## config.mk

```make
export PLATFORM = ihp-sg13g2
export DESIGN_NAME = speicher_arbiter_flat
export DESIGN_NICKNAME = d
export VERILOG_FILES = /design/src/rtl/speicher_arbiter_if.sv /design/src/rtl/speicher_arbiter.sv /design/src/flat_wrapper.sv
export SDC_FILE = /design/constraint.sdc
export NUM_CORES = 1
export LEC_CHECK = 0
export BUFFER_PORTS_ARGS = -buffer_cell sg13g2_buf_2
export CAP_MARGIN = 0
export CORE_MARGIN = 17
export CORE_UTILIZATION = 38
export CTS_CLUSTER_SIZE = 8
export DETAILED_ROUTE_END_ITERATION = 6
export PLACE_DENSITY = 0.61
export SYNTH_ARGS = -nofsm -noshare
export SYNTH_HDL_FRONTEND = slang
export SYNTH_SLANG_ARGS = --single-unit
```

## constraint.sdc

```tcl
create_clock -name Clock -period 1.4 [get_ports Clock]
set_input_delay 0 -clock Clock [delete_from_list [all_inputs] [get_ports Clock]]
set_output_delay 0 -clock Clock [all_outputs]
set_load 0.01 [all_outputs]
```

## src/rtl/speicher_arbiter_if.sv

```systemverilog
// Bus bundle between the shared-RAM arbiter, its two requesters (fetch, data) and the RAM.
// The master modport is the arbiter's view; slave is the requester/RAM side.
interface speicher_arbiter_if #(
  parameter int WORDSIZE     = 32,
  parameter int ADRESSBREITE = 8
);
  logic                    InstrLesen;
  logic [ADRESSBREITE-1:0] InstrAdresse;
  logic [WORDSIZE-1:0]     InstrDaten;
  logic                    InstrGeladen;

  logic                    DatenLesen;
  logic                    DatenSchreiben;
  logic [ADRESSBREITE-1:0] DatenAdresse;
  logic [WORDSIZE-1:0]     DatenSchreibwert;
  logic [WORDSIZE-1:0]     DatenLesewert;
  logic                    DatenGeladen;
  logic                    DatenGespeichert;

  logic                    RAMLesenAn;
  logic                    RAMSchreibenAn;
  logic [ADRESSBREITE-1:0] RAMAdresse;
  logic [WORDSIZE-1:0]     RAMDatenRein;
  logic [WORDSIZE-1:0]     RAMDatenRaus;
  logic                    RAMDatenBereit;
  logic                    RAMDatenGeschrieben;

  logic                    Zeitueberschreitung;

  modport master (
    input  InstrLesen, InstrAdresse,
    output InstrDaten, InstrGeladen,
    input  DatenLesen, DatenSchreiben, DatenAdresse, DatenSchreibwert,
    output DatenLesewert, DatenGeladen, DatenGespeichert,
    output RAMLesenAn, RAMSchreibenAn, RAMAdresse, RAMDatenRein,
    input  RAMDatenRaus, RAMDatenBereit, RAMDatenGeschrieben,
    output Zeitueberschreitung
  );

  modport slave (
    output InstrLesen, InstrAdresse,
    input  InstrDaten, InstrGeladen,
    output DatenLesen, DatenSchreiben, DatenAdresse, DatenSchreibwert,
    input  DatenLesewert, DatenGeladen, DatenGespeichert,
    input  RAMLesenAn, RAMSchreibenAn, RAMAdresse, RAMDatenRein,
    output RAMDatenRaus, RAMDatenBereit, RAMDatenGeschrieben,
    input  Zeitueberschreitung
  );
endinterface

```

## src/rtl/speicher_arbiter.sv

```systemverilog
// Arbitrates a single-ported RAM between instruction fetch and data access with
// round-robin on conflict and a per-access acknowledge timeout.
module speicher_arbiter #(
  parameter int WORDSIZE     = 32,
  parameter int ADRESSBREITE = 8,
  parameter int TIMEOUT      = 15
) (
  input  logic                Clock,
  input  logic                Reset,
  speicher_arbiter_if.master  bus
);
  localparam int          CW    = $clog2(TIMEOUT + 1);
  localparam logic [CW-1:0] LIMIT = CW'(TIMEOUT - 1);

  typedef enum logic [1:0] {FREI, ZUGRIFF, ABSCHLUSS} zustand_t;

  zustand_t                zustand, folge;
  logic                    letzter;      // 1: data port was granted last
  logic                    dienerDaten;  // 1: current access belongs to the data port
  logic                    istSchreiben;
  logic                    timeoutFlag;
  logic [CW-1:0]           zaehler;
  logic [ADRESSBREITE-1:0] adresse;
  logic [WORDSIZE-1:0]     schreibwert, instrDaten, datenLesewert;

  logic anyReq, datenReq, gewinnerDaten, ack, abgelaufen;

  always_comb begin
    datenReq      = bus.DatenLesen | bus.DatenSchreiben;
    anyReq        = bus.InstrLesen | datenReq;
    gewinnerDaten = datenReq & (~bus.InstrLesen | ~letzter);
    ack           = istSchreiben ? bus.RAMDatenGeschrieben : bus.RAMDatenBereit;
    abgelaufen    = (zaehler == LIMIT);
  end

  always_ff @(posedge Clock or negedge Reset) begin
    if (!Reset) zustand <= FREI;
    else        zustand <= folge;
  end

  always_comb begin
    folge = zustand;
    case (zustand)
      FREI:      if (anyReq) folge = ZUGRIFF;
      ZUGRIFF:   if (ack || abgelaufen) folge = ABSCHLUSS;
      ABSCHLUSS: folge = FREI;
      default:   folge = FREI;
    endcase
  end

  // An acknowledge wins over an expiring counter in the same cycle.
  always_ff @(posedge Clock or negedge Reset) begin
    if (!Reset) begin
      letzter       <= 1'b1;
      dienerDaten   <= 1'b0;
      istSchreiben  <= 1'b0;
      timeoutFlag   <= 1'b0;
      zaehler       <= '0;
      adresse       <= '0;
      schreibwert   <= '0;
      instrDaten    <= '0;
      datenLesewert <= '0;
    end else begin
      case (zustand)
        FREI: if (anyReq) begin
          letzter      <= gewinnerDaten;
          dienerDaten  <= gewinnerDaten;
          istSchreiben <= gewinnerDaten & bus.DatenSchreiben;
          adresse      <= gewinnerDaten ? bus.DatenAdresse : bus.InstrAdresse;
          if (gewinnerDaten) schreibwert <= bus.DatenSchreibwert;
          zaehler      <= '0;
          timeoutFlag  <= 1'b0;
        end
        ZUGRIFF: begin
          if (ack || abgelaufen) begin
            timeoutFlag <= ~ack;
            if (!istSchreiben) begin
              if (dienerDaten) datenLesewert <= ack ? bus.RAMDatenRaus : '0;
              else             instrDaten    <= ack ? bus.RAMDatenRaus : '0;
            end
          end else begin
            zaehler <= zaehler + 1'b1;
          end
        end
        default: ;
      endcase
    end
  end

  always_comb begin
    bus.RAMLesenAn          = (zustand == ZUGRIFF) & ~istSchreiben;
    bus.RAMSchreibenAn      = (zustand == ZUGRIFF) &  istSchreiben;
    bus.RAMAdresse          = adresse;
    bus.RAMDatenRein        = schreibwert;
    bus.InstrGeladen        = (zustand == ABSCHLUSS) & ~dienerDaten;
    bus.DatenGeladen        = (zustand == ABSCHLUSS) &  dienerDaten & ~istSchreiben;
    bus.DatenGespeichert    = (zustand == ABSCHLUSS) &  dienerDaten &  istSchreiben;
    bus.Zeitueberschreitung = (zustand == ABSCHLUSS) &  timeoutFlag;
    bus.InstrDaten          = instrDaten;
    bus.DatenLesewert       = datenLesewert;
  end
endmodule

```

## src/flat_wrapper.sv

```systemverilog
// flat-port wrapper written by rule: the top's interface ports become plain ports
module speicher_arbiter_flat 
#(
  parameter int WORDSIZE     = 32,
  parameter int ADRESSBREITE = 8,
  parameter int TIMEOUT      = 15
)
  (Clock, Reset, bus_InstrLesen, bus_InstrAdresse, bus_InstrDaten, bus_InstrGeladen, bus_DatenLesen, bus_DatenSchreiben, bus_DatenAdresse, bus_DatenSchreibwert, bus_DatenLesewert, bus_DatenGeladen, bus_DatenGespeichert, bus_RAMLesenAn, bus_RAMSchreibenAn, bus_RAMAdresse, bus_RAMDatenRein, bus_RAMDatenRaus, bus_RAMDatenBereit, bus_RAMDatenGeschrieben, bus_Zeitueberschreitung);
  speicher_arbiter_if #(.WORDSIZE(WORDSIZE), .ADRESSBREITE(ADRESSBREITE)) bus_i ();
  input  logic Clock;
  input  logic Reset;
  input wire logic [$bits(bus_i.InstrLesen)-1:0] bus_InstrLesen;
  input wire logic [$bits(bus_i.InstrAdresse)-1:0] bus_InstrAdresse;
  output wire logic [$bits(bus_i.InstrDaten)-1:0] bus_InstrDaten;
  output wire logic [$bits(bus_i.InstrGeladen)-1:0] bus_InstrGeladen;
  input wire logic [$bits(bus_i.DatenLesen)-1:0] bus_DatenLesen;
  input wire logic [$bits(bus_i.DatenSchreiben)-1:0] bus_DatenSchreiben;
  input wire logic [$bits(bus_i.DatenAdresse)-1:0] bus_DatenAdresse;
  input wire logic [$bits(bus_i.DatenSchreibwert)-1:0] bus_DatenSchreibwert;
  output wire logic [$bits(bus_i.DatenLesewert)-1:0] bus_DatenLesewert;
  output wire logic [$bits(bus_i.DatenGeladen)-1:0] bus_DatenGeladen;
  output wire logic [$bits(bus_i.DatenGespeichert)-1:0] bus_DatenGespeichert;
  output wire logic [$bits(bus_i.RAMLesenAn)-1:0] bus_RAMLesenAn;
  output wire logic [$bits(bus_i.RAMSchreibenAn)-1:0] bus_RAMSchreibenAn;
  output wire logic [$bits(bus_i.RAMAdresse)-1:0] bus_RAMAdresse;
  output wire logic [$bits(bus_i.RAMDatenRein)-1:0] bus_RAMDatenRein;
  input wire logic [$bits(bus_i.RAMDatenRaus)-1:0] bus_RAMDatenRaus;
  input wire logic [$bits(bus_i.RAMDatenBereit)-1:0] bus_RAMDatenBereit;
  input wire logic [$bits(bus_i.RAMDatenGeschrieben)-1:0] bus_RAMDatenGeschrieben;
  output wire logic [$bits(bus_i.Zeitueberschreitung)-1:0] bus_Zeitueberschreitung;
  assign bus_i.InstrLesen = bus_InstrLesen;
  assign bus_i.InstrAdresse = bus_InstrAdresse;
  assign bus_InstrDaten = bus_i.InstrDaten;
  assign bus_InstrGeladen = bus_i.InstrGeladen;
  assign bus_i.DatenLesen = bus_DatenLesen;
  assign bus_i.DatenSchreiben = bus_DatenSchreiben;
  assign bus_i.DatenAdresse = bus_DatenAdresse;
  assign bus_i.DatenSchreibwert = bus_DatenSchreibwert;
  assign bus_DatenLesewert = bus_i.DatenLesewert;
  assign bus_DatenGeladen = bus_i.DatenGeladen;
  assign bus_DatenGespeichert = bus_i.DatenGespeichert;
  assign bus_RAMLesenAn = bus_i.RAMLesenAn;
  assign bus_RAMSchreibenAn = bus_i.RAMSchreibenAn;
  assign bus_RAMAdresse = bus_i.RAMAdresse;
  assign bus_RAMDatenRein = bus_i.RAMDatenRein;
  assign bus_i.RAMDatenRaus = bus_RAMDatenRaus;
  assign bus_i.RAMDatenBereit = bus_RAMDatenBereit;
  assign bus_i.RAMDatenGeschrieben = bus_RAMDatenGeschrieben;
  assign bus_Zeitueberschreitung = bus_i.Zeitueberschreitung;
  speicher_arbiter #(.WORDSIZE(WORDSIZE), .ADRESSBREITE(ADRESSBREITE), .TIMEOUT(TIMEOUT)) u_core (.Clock(Clock), .Reset(Reset), .bus(bus_i));
endmodule
```

==> results of run 1 <==
per-layer routing:
layer	vias up	GRT usage	share of wire	wire length, µm
Metal1	2273	-	-	-
Metal2	1953	0.212	0.52	11500
Metal3	76	0.143	0.45	10000
Metal4	0	0	0.022	478
Metal5	-	0	0	0
final cells by class:
cell class	count	area (µm²)
clock buffers	49	1500
clock inverters	14	76.2
fillers	1082	8490
inverters	67	365
multi-input cells	244	2420
flip-flops and latches	114	5580
repair buffers	338	3640
synthesized netlist by cell type:
master             n  area, µm²
sg13g2_a21o_1      2       25.4
sg13g2_nor2_1      4       29.0
sg13g2_nor2b_1    13        118
sg13g2_dfrbpq_1  114       5580
sg13g2_mux2_1     32        581
sg13g2_buf_8       4       94.3
sg13g2_nor4_2      2       43.5
sg13g2_nand2_1    78        566
sg13g2_and3_1      3       38.1
sg13g2_a22oi_1     1       10.8
sg13g2_a21oi_2     1       14.5
sg13g2_o21ai_1    77        699
sg13g2_nand3b_1    2       25.4
sg13g2_buf_2       3       27.2
sg13g2_nand2b_1    2       18.1
sg13g2_buf_1      15        109
sg13g2_nand3_1     6       54.4
sg13g2_inv_1      67        365
sg13g2_a21oi_1    10       90.7
sg13g2_and2_1      4       36.3
sg13g2_mux2_2      1       20.0
sg13g2_or2_1       4       36.3
sg13g2_nor3_1      2       18.1
repair_timing:
item	in CTS	in global routing
endpoints found under the setup margin	0	1
hold buffers	85	0
setup buffers	0	5
hold endpoints to repair	110	0
gates resized for setup	0	1
final timing paths:
| path | end | cells after the start | startpoint | slack, ns |
|---|---|---|---|---|
| max in group asynchronous | u_core.bus.InstrDaten[20] | 4 | Reset | 0.62 |
| setup / recovery | u_core.bus.RAMAdresse[7] | 7 | u_core.zustand[0] | 0.06 |
| hold reg to reg | u_core.letzter | 2 | u_core.letzter | 0.29 |
| hold / removal | u_core.letzter | 5 | bus_InstrLesen | 0.07 |
| setup reg to reg | u_core.bus.RAMAdresse[7] | 7 | u_core.zustand[0] | 0.06 |
| min in group asynchronous | u_core.bus.InstrDaten[14] | 3 | Reset | 0.35 |
flip-flops by register name, summed over array words and instances (netlist names):
signal,count
u_core.zustand,2
u_core.bus.RAMDatenRein,32
u_core.zaehler,4
u_core.timeoutFlag,1
u_core.bus.DatenLesewert,32
u_core.letzter,1
u_core.istSchreiben,1
u_core.dienerDaten,1
u_core.bus.InstrDaten,32
u_core.bus.RAMAdresse,8
cells by family (layout without fill, tap and decap cells):
logic type | after synthesis | count (layout) | synth area share
and+or+nand+nor | 120 | 120 | 0.114
muxes | 33 | 33 | 0.0698
DFF | 114 | 114 | 0.649
buffers and inverters | 89 | 468 | 0.0692
AOI/OAI and AO/OA | 91 | 91 | 0.0976
per-stage QoR:
| stage | util | setup TNS [ns] | power (mW) |
|---|---|---|---|
| floorplan | - | 0 | 9.05 |
| global placement | 0.479 | 0 | 10.8 |
| detailed placement | 0.479 | 0 | 10.9 |
| CTS | 0.614 | 0 | 15.9 |
| global route | 0.616 | -0.0231 | 16.6 |
| finish | 0.616 | 0 | 15.8 |
power groups by stage:
stage                     clock network [mW]  registers (mW)  logic [mW]
after CTS                               4.77            7.22        3.87
final                                   4.71            7.22        3.89
after floorplan                            0            7.38        1.67
after global placement                     0            7.21        3.62
after global routing                    4.96            7.35        4.25
after detailed placement                   0            7.22        3.70
worst max-delay path, cell delays in order (launching register included):
cell and delay (ns):
sg13g2_dfrbpq_1 0.21, sg13g2_nor2_1 0.08, sg13g2_o21ai_1 0.06, sg13g2_buf_4 0.13
sg13g2_buf_1 0.15, sg13g2_nor2b_1 0.14, sg13g2_o21ai_1 0.07, sg13g2_dlygate4sd3_1 0.38
==> run summary, run 1 <==
In the routed design, unresolved DRC markers number 0. Counting every net in the synthesized netlist gives 534. Leaving out fill and tap cells, the most frequent cell in the layout is sg13g2_buf_2. The final reports fail on max-fanout violations. Counting tap cells, the placed design contains a total of 673 instances. The number of antenna violations at the first check in global routing came out at 0. The number of search-and-repair iterations in the first detailed-routing pass is 4. The clock sink total is 114.

The detailed-placement wirelength estimate is 16000 µm. The number of global-route vias before repair is 4682. The worst hold path belongs to the class input pin to flip-flop. In this run the tightest slew margin relative to its limit is 0.903. The clock tree from TritonCTS is done. The power per cell area is 1160 nW/µm². The leakage power came out at 662 nW. The period utilization came out at 0.956. The number of rows created at floorplan came out at 39. The post-route cell area is 13600 µm².

The share of total power dissipated in the clock network is 0.298. The number of ports placed on the die boundary came out at 197. The remaining global-route overflow came out at 0. Of the total power, registers draw 0.456.

The detailed-route via count came out at 4302. STA puts the critical path data arrival time at 1.58 ns. The largest net degree at the start of global routing came out at 17. The total of endpoints with negative setup slack in the final report came out at 0. Across all setup checks in the final design, the least slack found is 0.0614 ns. The antenna cell count came out at 0. The area of the placeable core came out at 22100 µm².

The final layout contains routed wiring with a total length of 22100 µm. After synthesis the netlist holds a flip-flop and latch count of 114. The sort of element at the start of the critical path is a flip-flop. The post-layout minimum cycle time came out at 1.34 ns. VDD sags by at most 0.0201 V. In this run, CTS created clock tree buffers numbering 49. The layout-stage area growth over the synthesis result came out at 58.0%.

The detail route stage leaves a number of antenna-violating nets equal to 0. The classification of the worst setup path is flip-flop to flip-flop. The total of buffers placed on input and output ports is 196. The worst setup path is captured at a flip-flop. The switching power of the nets came out at 3.76 mW.

The global-route wire length before repair is 33300 µm. The final count of pins violating max slew came out at 0. The clock latency on the worst-skew pair came out at 0.36 ns.

The run finished, with violations left. From bottom edge to top edge, the die measures 184 µm. Of the cells placed in the final design, the portion with a size suffix greater than 1 is 0.315.

The chip width came out at 184 µm. The tap cell instance count is 0. The mean post-synth cell area is 19.2 µm².

The mapped netlist covers 8600 µm². The average vias per placed instance came out at 5.21. The die area came out at 34000 µm².

The maximum clock insertion buffer count came out at 3. The number of maximum-capacitance violations came out at 0. The worst slack after detailed placement is 0.184 ns. Once placement finished, the instance area stood at 10600 µm². Cell internal power was estimated by the tool at 12.1 mW. The net switching share of the total power came out at 0.238.

The transition time of the tightest slew-check pin came out at 0.244 ns. The iteration-0 DRC count of the detailed router is 224. The tree is rooted in a sg13g2_buf_8. The mean routed wirelength per cell came out at 26.7 µm. The part of the total power dissipated in combinational logic is 0.246. Between clock sinks in the finished design, the worst skew comes to 0.00952 ns.

The initial cell density of the core is 0.390. After the flow finishes, the layout carries non-filler instances totaling 826. The maximum fanout along the worst path is 8. The number of warnings printed during yosys synthesis is 1. The clock-pin slew on the worst setup and hold paths came out at 0.03 ns. In this run, distinct cell masters in the synthesized netlist total 23. The final layout net count came out at 901. The hold slack is 0.0701 ns.

The routability-driven placement congestion ratio came out at 0.600. The global-route total usage across every layer is 0.0868. In the synthesized netlist, the number of instances is 447. The final-report hold violation count came out at 0. The sequential cell area fraction in the yosys report came out at 0.649. The upper clock frequency limit came out at 747 MHz.

CTS built an H-tree with a depth of 5. The number of max-fanout violations in the final report came out at 1. Data on the critical path is required at its endpoint by 1.64 ns. In the layout the commonest cells are sg13g2_buf_2, sg13g2_dfrbpq_1, sg13g2_dlygate4sd3_1.
Power figures use the tool's default switching activity.
==> run 2: changes to the inputs <==
--- a/config.mk
+++ b/config.mk
@@ -5,13 +5,15 @@
 export SDC_FILE = /design/constraint.sdc
 export NUM_CORES = 1
 export LEC_CHECK = 0
+export ABC_AREA = 1
 export BUFFER_PORTS_ARGS = -buffer_cell sg13g2_buf_2
 export CAP_MARGIN = 0
-export CORE_MARGIN = 17
+export CORE_ASPECT_RATIO = 1.5
+export CORE_MARGIN = 20
 export CORE_UTILIZATION = 38
 export CTS_CLUSTER_SIZE = 8
 export DETAILED_ROUTE_END_ITERATION = 6
-export PLACE_DENSITY = 0.61
+export PLACE_DENSITY = 0.6
 export SYNTH_ARGS = -nofsm -noshare
 export SYNTH_HDL_FRONTEND = slang
 export SYNTH_SLANG_ARGS = --single-unit
==> run 2 against run 1 <==
- the flow still finishes with violations (max-fanout violations)
- cell area increased by 4.1%
- sequential power decreased by 4.0%
- flip-flop and latch count unchanged
- via count increased by 11%
- clock-buffer cell count unchanged
- die area increased by 16%
- hold slack got worse by 0.0074 ns
- non-clock buffer count increased by 11
- final cell count increased by 8.2%
- synthesized cell count increased by 15%
- synthesized area increased by 10%
==> run summary, run 2 <==
The post-route Metal2 wirelength is 12600 µm (was 11500 µm). Result of the run: finished with violations (unchanged). The y dimension of the die was 234 µm (was 184 µm). The layout-stage area growth over the synthesis result came out at 49.2% (was 58.0%). The period utilization came to 0.860 (was 0.956).

The clock tree from TritonCTS was done (unchanged). The final setup skew was 0.00984 ns (was 0.00952 ns). The fraction of final layout cells with drive strength greater than 1 is 0.293 (was 0.315). The share of the core filled with cells in the final layout came out at 0.582 (was 0.616).

The level count of the clock H-tree came out at 5 (unchanged). The clock sink total was 114 (unchanged). The tap cell instance count was 0 (unchanged). The total of endpoints with negative setup slack in the final report came out at 0 (unchanged).

The number of max-fanout violations in the final report is 1 (unchanged). The antenna cell count came out at 0 (unchanged). The fill cell total of the finished layout is 1257 (was 1082). The final layout net count is 969 (was 901). The maximum clock insertion buffer count came out at 3 (unchanged). Violations in the final reports: max-fanout violations (unchanged).

The detailed-placement wirelength estimate is 18000 µm (was 16000 µm). The area after detailed placement is 11200 µm² (was 10600 µm²). The area of the placeable core is 24300 µm² (was 22100 µm²). The net count after synthesis is 603 (was 534). The maximum fanout along the worst path was 7 (was 8).

The global-route total usage across every layer is 0.0832 (was 0.0868). The detailed-route via count came to 4783 (was 4302). The Metal3 wire length came out at 11200 µm (was 10000 µm).

The required time at the endpoint of the critical path is 1.64 ns (about the same). The residual antenna-violating net count after detailed routing is 0 (unchanged). The average vias per placed instance came to 5.35 (was 5.21). The total of buffers placed on input and output ports came out at 196 (unchanged). The number of remaining DRC errors is 0 (unchanged).

The clock root buffer is sg13g2_buf_8 (unchanged). The Metal4 wire length was 502 µm (was 478 µm). The power per cell area is 1100 nW/µm² (was 1160 nW/µm²). The post-synthesis cell count came out at 516 (was 447). The arrival time at the worst endpoint was 1.45 ns (was 1.58 ns). The hold slack is 0.0627 ns (was 0.0701 ns).

The overall power consumption came out at 15.6 mW (was 15.8 mW). The share of Yosys cell area claimed by the top area cell type was 0.589 (was 0.649). Setup repair after global routing left no endpoint under its margin. The number of global-route vias before repair came out at 5139 (was 4682). The routability-driven placement congestion ratio came out at 0.612 (was 0.600). The endpoint kind of the worst setup timing path is a flip-flop (unchanged). The launch point of the critical path is u_core.zustand[0] (unchanged).

The post-route cell area is 14200 µm² (was 13600 µm²). The number of buffers inserted for hold repair after clock tree synthesis is 86 (was 85). The number of search-and-repair iterations in the first detailed-routing pass is 4 (unchanged).

The mean post-synth cell area is 18.4 µm² (was 19.2 µm²). The number of maximum-capacitance violations came to 0 (unchanged). Most frequent cells in the layout: sg13g2_buf_2, sg13g2_nand2_1, sg13g2_dfrbpq_1 (was sg13g2_buf_2, sg13g2_dfrbpq_1, sg13g2_dlygate4sd3_1). The number of ports placed on the die boundary is 197 (unchanged). The final wirelength is 24400 µm (was 22100 µm).

Top cells by area, synth: sg13g2_dfrbpq_1, sg13g2_nand2_1, sg13g2_nand3_1 (was sg13g2_dfrbpq_1, sg13g2_o21ai_1, sg13g2_mux2_1). The filler-free cell count of the finished design came to 894 (was 826). The number of rows created at floorplan is 50 (was 39). The distinct cell type count of the synthesized netlist came out at 21 (was 23). The number of antenna violations at the first check in global routing is 0 (unchanged). The setup slack of the critical path after layout came out at 0.196 ns (was 0.0614 ns).

The commonest non-fill, non-tap cell in the layout was sg13g2_buf_2 (unchanged). The most frequently used flop master after synthesis is sg13g2_dfrbpq_1 (unchanged). The flop and latch count out of synthesis came out at 114 (unchanged). The final count of pins violating max slew is 0 (unchanged). The count of instances resized after the clock tree is built came out at 0 (unchanged). The clock-pin slew on the worst setup and hold paths came out at 0.02 ns (was 0.03 ns).

The cell total after placement came out at 745 (was 673). The die area is 39500 µm² (was 34000 µm²). The worst slack after detailed placement is 0.209 ns (was 0.184 ns).

The chip width came out at 169 µm (was 184 µm). Leading post-synthesis cells by instance count: sg13g2_nand2_1, sg13g2_dfrbpq_1, sg13g2_nand3_1 (was sg13g2_dfrbpq_1, sg13g2_nand2_1, sg13g2_o21ai_1). The transition time of the tightest slew-check pin was 0.246 ns (was 0.244 ns).

The upper clock frequency limit was 830 MHz (was 747 MHz). The startpoint of the worst-slack reg-to-reg timing path is u_core.zustand[0] (unchanged). The cell with the most instances after synthesis was sg13g2_nand2_1 (was sg13g2_dfrbpq_1).

The CTS buffer count came out at 49 (unchanged). The total standard cell area after synthesis came out at 9490 µm² (was 8600 µm²). The sequential cell area fraction in the yosys report was 0.589 (was 0.649). The reg-to-reg setup timing slack came out at 0.20 ns (was 0.06 ns).

The endpoint of the worst register-to-register path is u_core.bus.DatenLesewert[30] (was u_core.bus.RAMAdresse[7]). The leakage power came out at 766 nW (was 662 nW). The count of buffers added by post-CTS timing repair for setup is 0 (unchanged).

The initial cell density of the core is 0.390 (about the same). The classification of the worst setup path is flip-flop to flip-flop (unchanged). The post-synthesis cell type with the largest combined area is sg13g2_dfrbpq_1 (unchanged).

The relative slew slack came out at 0.902 (was 0.903). The depth of the most critical reg-to-reg path came to 7 (unchanged). The global-route wire length before repair came out at 36500 µm (was 33300 µm).

The worst hold-check path type is input pin to flip-flop (unchanged). The worst IR drop on VDD came to 0.0233 V (was 0.0201 V). The post-layout minimum cycle time is 1.20 ns (was 1.34 ns).

The iteration-0 DRC count of the detailed router is 224 (unchanged). The final-report hold violation count is 0 (unchanged). The clock latency on the worst-skew pair came out at 0.36 ns (about the same). The sort of element at the start of the critical path is a flip-flop (unchanged). The end point of the critical path was u_core.bus.DatenLesewert[30] (was u_core.bus.RAMAdresse[7]). The number of warnings printed during yosys synthesis is 1 (unchanged). The remaining global-route overflow is 0 (unchanged). The largest net degree at the start of global routing came to 17 (unchanged). The setup TNS came out at 0 ns (unchanged).

The mean routed wirelength per cell came out at 27.2 µm (was 26.7 µm).
## run 2: cell types whose count changed after synthesis, sizes merged, moves of 3 or more
cell   previous run  this run
buf              22        34
or2               4         0
nor2b            13        42
nand2            78       169
nor2              4         8
nand3             6        80
and2              4         0
o21ai            77         5
inv              67        17
and3              3         0
## run 2: per-layer routing
metal / vias to the layer above / part of all wire / GRT usage
Metal1: 2512 / - / -
Metal2: 2174 / 0.52 / 0.206
Metal3: 95 / 0.46 / 0.132
Metal4: 2 / 0.021 / 0.00276
Metal5: - / 0 / 0
## run 2: worst min path at each step
stage                        startpoint                           to  slack, ns  depth (start not counted)
finish               bus_RAMDatenBereit            u_core.zustand[1]       0.06                          7
global route         bus_RAMDatenBereit            u_core.zustand[1]       0.10                          7
CTS                  bus_RAMDatenBereit            u_core.zustand[1]       0.04                          7
detailed placement  bus_InstrAdresse[2]     u_core.bus.RAMAdresse[2]       0.18                          3
global placement    bus_InstrAdresse[7]     u_core.bus.RAMAdresse[7]       0.18                          3
floorplan                         Reset  u_core.bus.DatenLesewert[0]        0.1                          0
## run 2: power breakdown
part	internal (mW)	switching (mW)
registers	6.40	0.538
clock network	3.41	1.30
logic	1.85	2.10
total	11.6	3.94
## run 2: kinds of logic (layout without fill, tap and decap cells)
family                 after synthesis  count (layout)  share of synthesized area
AO/OA/AOI/OAI                       14              14                     0.0134
buffers and inverters               51             429                     0.0759
flip-flops                         114             114                      0.589
multiplexers                        32              32                     0.0612
AND/OR/NAND/NOR                    305             305                      0.261
## run 2: area by class of cell
cell class,instances,area [µm²],share of cell area
sequential,114,5580,0.395
timing repair buffer,349,3710,0.262
multi-input combinational,351,3180,0.225
clock buffer,49,1500,0.106
inverter,17,98.0,0.00692
clock inverter,14,76.2,0.00538
## run 2: worst max-delay path: stages, from the launching register on
cell and delay (ns):
sg13g2_dfrbpq_1 0.23, sg13g2_nand2_2 0.11, sg13g2_nor2_2 0.12, sg13g2_nor2b_2 0.23, sg13g2_buf_8 0.13, sg13g2_buf_1 0.12, sg13g2_nand3_1 0.10, sg13g2_nand2_1 0.05
==> run 3: changes to the inputs <==
--- a/config.mk
+++ b/config.mk
@@ -13,7 +13,7 @@
 export CORE_UTILIZATION = 38
 export CTS_CLUSTER_SIZE = 8
 export DETAILED_ROUTE_END_ITERATION = 6
-export PLACE_DENSITY = 0.6
+export PLACE_DENSITY = 0.62
 export SYNTH_ARGS = -nofsm -noshare
 export SYNTH_HDL_FRONTEND = slang
 export SYNTH_SLANG_ARGS = --single-unit
==> run 3 against run 2 <==
- the flow still finishes with violations (max-fanout violations)
- fmax fell by 8.5%
- first-iteration DRC count fell by 21%
- flip-flop and latch count did not move
- clock power barely moved
- die area did not move
- cell area rose by 0.31%
==> run summary, run 3 (synthesis gave the netlist of run 2 again) <==
The classification of the worst setup path is flip-flop to flip-flop (unchanged). Violations in the final reports: max-fanout violations (unchanged). The cell type of the slowest stage on the worst timing path is sg13g2_dlygate4sd3_1 (was sg13g2_dfrbpq_1).

The setup TNS is 0 ns (unchanged). The level count of the clock H-tree came out at 5 (unchanged). The area taken by flip-flops and latches is 5580 µm² (unchanged). The clock tree from TritonCTS is done (unchanged). The leakage power is 768 nW (was 766 nW). The worst slack after detailed placement is 0.203 ns (was 0.209 ns). The arrival time at the worst endpoint is 1.56 ns (was 1.45 ns). The global-route total usage across every layer came out at 0.0821 (was 0.0832).

The chip width is 169 µm (unchanged). Critical-path cell list: nor2_1, nand3_1, buf_2, nor2b_1, a21oi_1, nand2_1, dlygate4sd3_1 (was nand2_2, nor2_2, nor2b_2, buf_8, buf_1, nand3_1, nand2_1). The number of remaining DRC errors came out at 0 (unchanged). The worst hold-check path type is input pin to flip-flop (unchanged). The final-report hold violation count is 0 (unchanged). The remaining global-route overflow is 0 (unchanged). The final wirelength is 24000 µm (was 24400 µm). The area of the placeable core is 24300 µm² (unchanged). Setup repair after global routing missed its margin: no (unchanged). The clock sink total is 114 (unchanged). The relative slew slack came to 0.908 (was 0.902). The number of antenna violations at the first check in global routing is 0 (unchanged). The Metal3 wire length came to 11400 µm (was 11200 µm).

The overall power consumption came to 15.8 mW (was 15.6 mW). The detailed-route via count was 4720 (was 4783). The maximum clock insertion buffer count came to 3 (unchanged). The fill cell total of the finished layout is 1240 (was 1257).

The number of ports placed on the die boundary was 197 (unchanged). The worst IR drop on VDD came to 0.0238 V (was 0.0233 V). The period utilization came to 0.940 (was 0.860).

The number of max-fanout violations in the final report is 1 (unchanged). The mean routed wirelength per cell is 26.8 µm (was 27.2 µm). Result of the run: finished with violations (unchanged). The fraction of final layout cells with drive strength greater than 1 came out at 0.308 (was 0.293). The filler-free cell count of the finished design came out at 894 (unchanged). The iteration-0 DRC count of the detailed router is 176 (was 224).

The final count of pins violating max slew is 0 (unchanged). The tap cell instance count came out at 0 (unchanged). The antenna cell count came out at 0 (unchanged). The number of search-and-repair iterations in the first detailed-routing pass came out at 4 (unchanged). The average vias per placed instance is 5.28 (was 5.35). The highest cell delay on the worst timing path was 0.36 ns (was 0.23 ns). The upper clock frequency limit is 760 MHz (was 830 MHz).

The endpoint kind of the worst setup timing path was a flip-flop (unchanged). The total area of multi-input combinational cells is 3180 µm² (unchanged). The commonest non-fill, non-tap cell in the layout is sg13g2_buf_2 (unchanged). The initial cell density of the core is 0.390 (unchanged). The number of rows created at floorplan came out at 50 (unchanged).

The die area is 39500 µm² (unchanged). The clock latency on the worst-skew pair is 0.37 ns (was 0.36 ns). The post-route cell area was 14200 µm² (about the same). The global-route wire length before repair came out at 36400 µm (was 36500 µm). The y dimension of the die came to 234 µm (unchanged). The largest net degree at the start of global routing came out at 17 (unchanged). The number of global-route vias before repair is 5257 (was 5139). The post-layout minimum cycle time was 1.32 ns (was 1.20 ns). The detailed-placement wirelength estimate is 18000 µm (about the same). The post-route Metal2 wirelength is 12300 µm (was 12600 µm). The clock root buffer is sg13g2_buf_8 (unchanged).

The area after detailed placement is 11200 µm² (about the same). The Metal4 wire length came out at 269 µm (was 502 µm). The sort of element at the start of the critical path is a flip-flop (unchanged). The total of buffers placed on input and output ports is 196 (unchanged). The routability-driven placement congestion ratio came out at 0.619 (was 0.612).

The final layout net count came out at 969 (unchanged). The count of buffers added by post-CTS timing repair for setup came out at 0 (unchanged). The clock-pin slew on the worst setup and hold paths is 0.02 ns (about the same). The total of endpoints with negative setup slack in the final report is 0 (unchanged).

The residual antenna-violating net count after detailed routing is 0 (unchanged). The hold slack came to 0.0385 ns (was 0.0627 ns). The power per cell area came to 1110 nW/µm² (was 1100 nW/µm²). Most frequent cells in the layout: sg13g2_buf_2, sg13g2_nand2_1, sg13g2_dfrbpq_1 (unchanged). The number of maximum-capacitance violations is 0 (unchanged).

The transition time of the tightest slew-check pin came out at 0.230 ns (was 0.246 ns). The CTS buffer count was 49 (unchanged). The cell total after placement came out at 746 (was 745). The required time at the endpoint of the critical path is 1.64 ns (about the same). The layout-stage area growth over the synthesis result is 49.6% (was 49.2%).

The maximum fanout along the worst path came out at 6 (was 7). The setup slack of the critical path after layout is 0.0838 ns (was 0.196 ns). The final setup skew was 0.00962 ns (was 0.00984 ns). The share of the core filled with cells in the final layout is 0.584 (was 0.582).
-- run 3: final timing paths --
kind / from / end / slack, ns / depth (start not counted)
min in group asynchronous: Reset / u_core.bus.DatenLesewert[11] / 0.37 / 3
min reg2reg: u_core.bus.InstrDaten[19] / u_core.bus.InstrDaten[19] / 0.29 / 2
max reg2reg: u_core.zustand[0] / u_core.bus.RAMAdresse[3] / 0.08 / 7
max: u_core.zustand[0] / u_core.bus.RAMAdresse[3] / 0.08 / 7
min: bus_RAMDatenBereit / u_core.zustand[1] / 0.04 / 7
max in group asynchronous: Reset / u_core.bus.InstrDaten[19] / 0.62 / 4
-- run 3: timing repair --
action / CTS / global route
setup endpoints to repair: 0 / 5
gates resized for setup: 0 / 2
endpoints found under the hold margin: 108 / 0
hold buffers: 85 / 0
-- run 3: worst max-delay path: cells and delay by family (launching register included) --
| family | cells | cell delay [ns] |
|---|---|---|
| buf+inv | 2 | 0.52 |
| simple gates | 4 | 0.42 |
| flops | 1 | 0.21 |
| compound gates | 1 | 0.05 |
-- run 3: cell type report --
| class | instances | share of cell area |
|---|---|---|
| Clock inverter | 14 | 0.00537 |
| Inverter | 17 | 0.00690 |
| Timing Repair Buffer | 349 | 0.264 |
| Multi-Input combinational cell | 351 | 0.224 |
| Sequential cell | 114 | 0.393 |
| Clock buffer | 49 | 0.106 |
-- run 3: layer usage --
layer | GRT usage | vias up | share of wire
Metal1 | - | 2514 | -
Metal2 | 0.197 | 2140 | 0.51
Metal3 | 0.137 | 66 | 0.48
Metal4 | 0.000230 | 0 | 0.011
Metal5 | 0 | - | 0
-- run 3: power by group --
| group | total, mW | internal, mW | switching (mW) |
|---|---|---|---|
| Sequential | 6.92 | 6.40 | 0.523 |
| Clock | 4.72 | 3.41 | 1.31 |
| Combinational | 4.12 | 2.02 | 2.11 |
| Total | 15.8 | 11.8 | 3.94 |
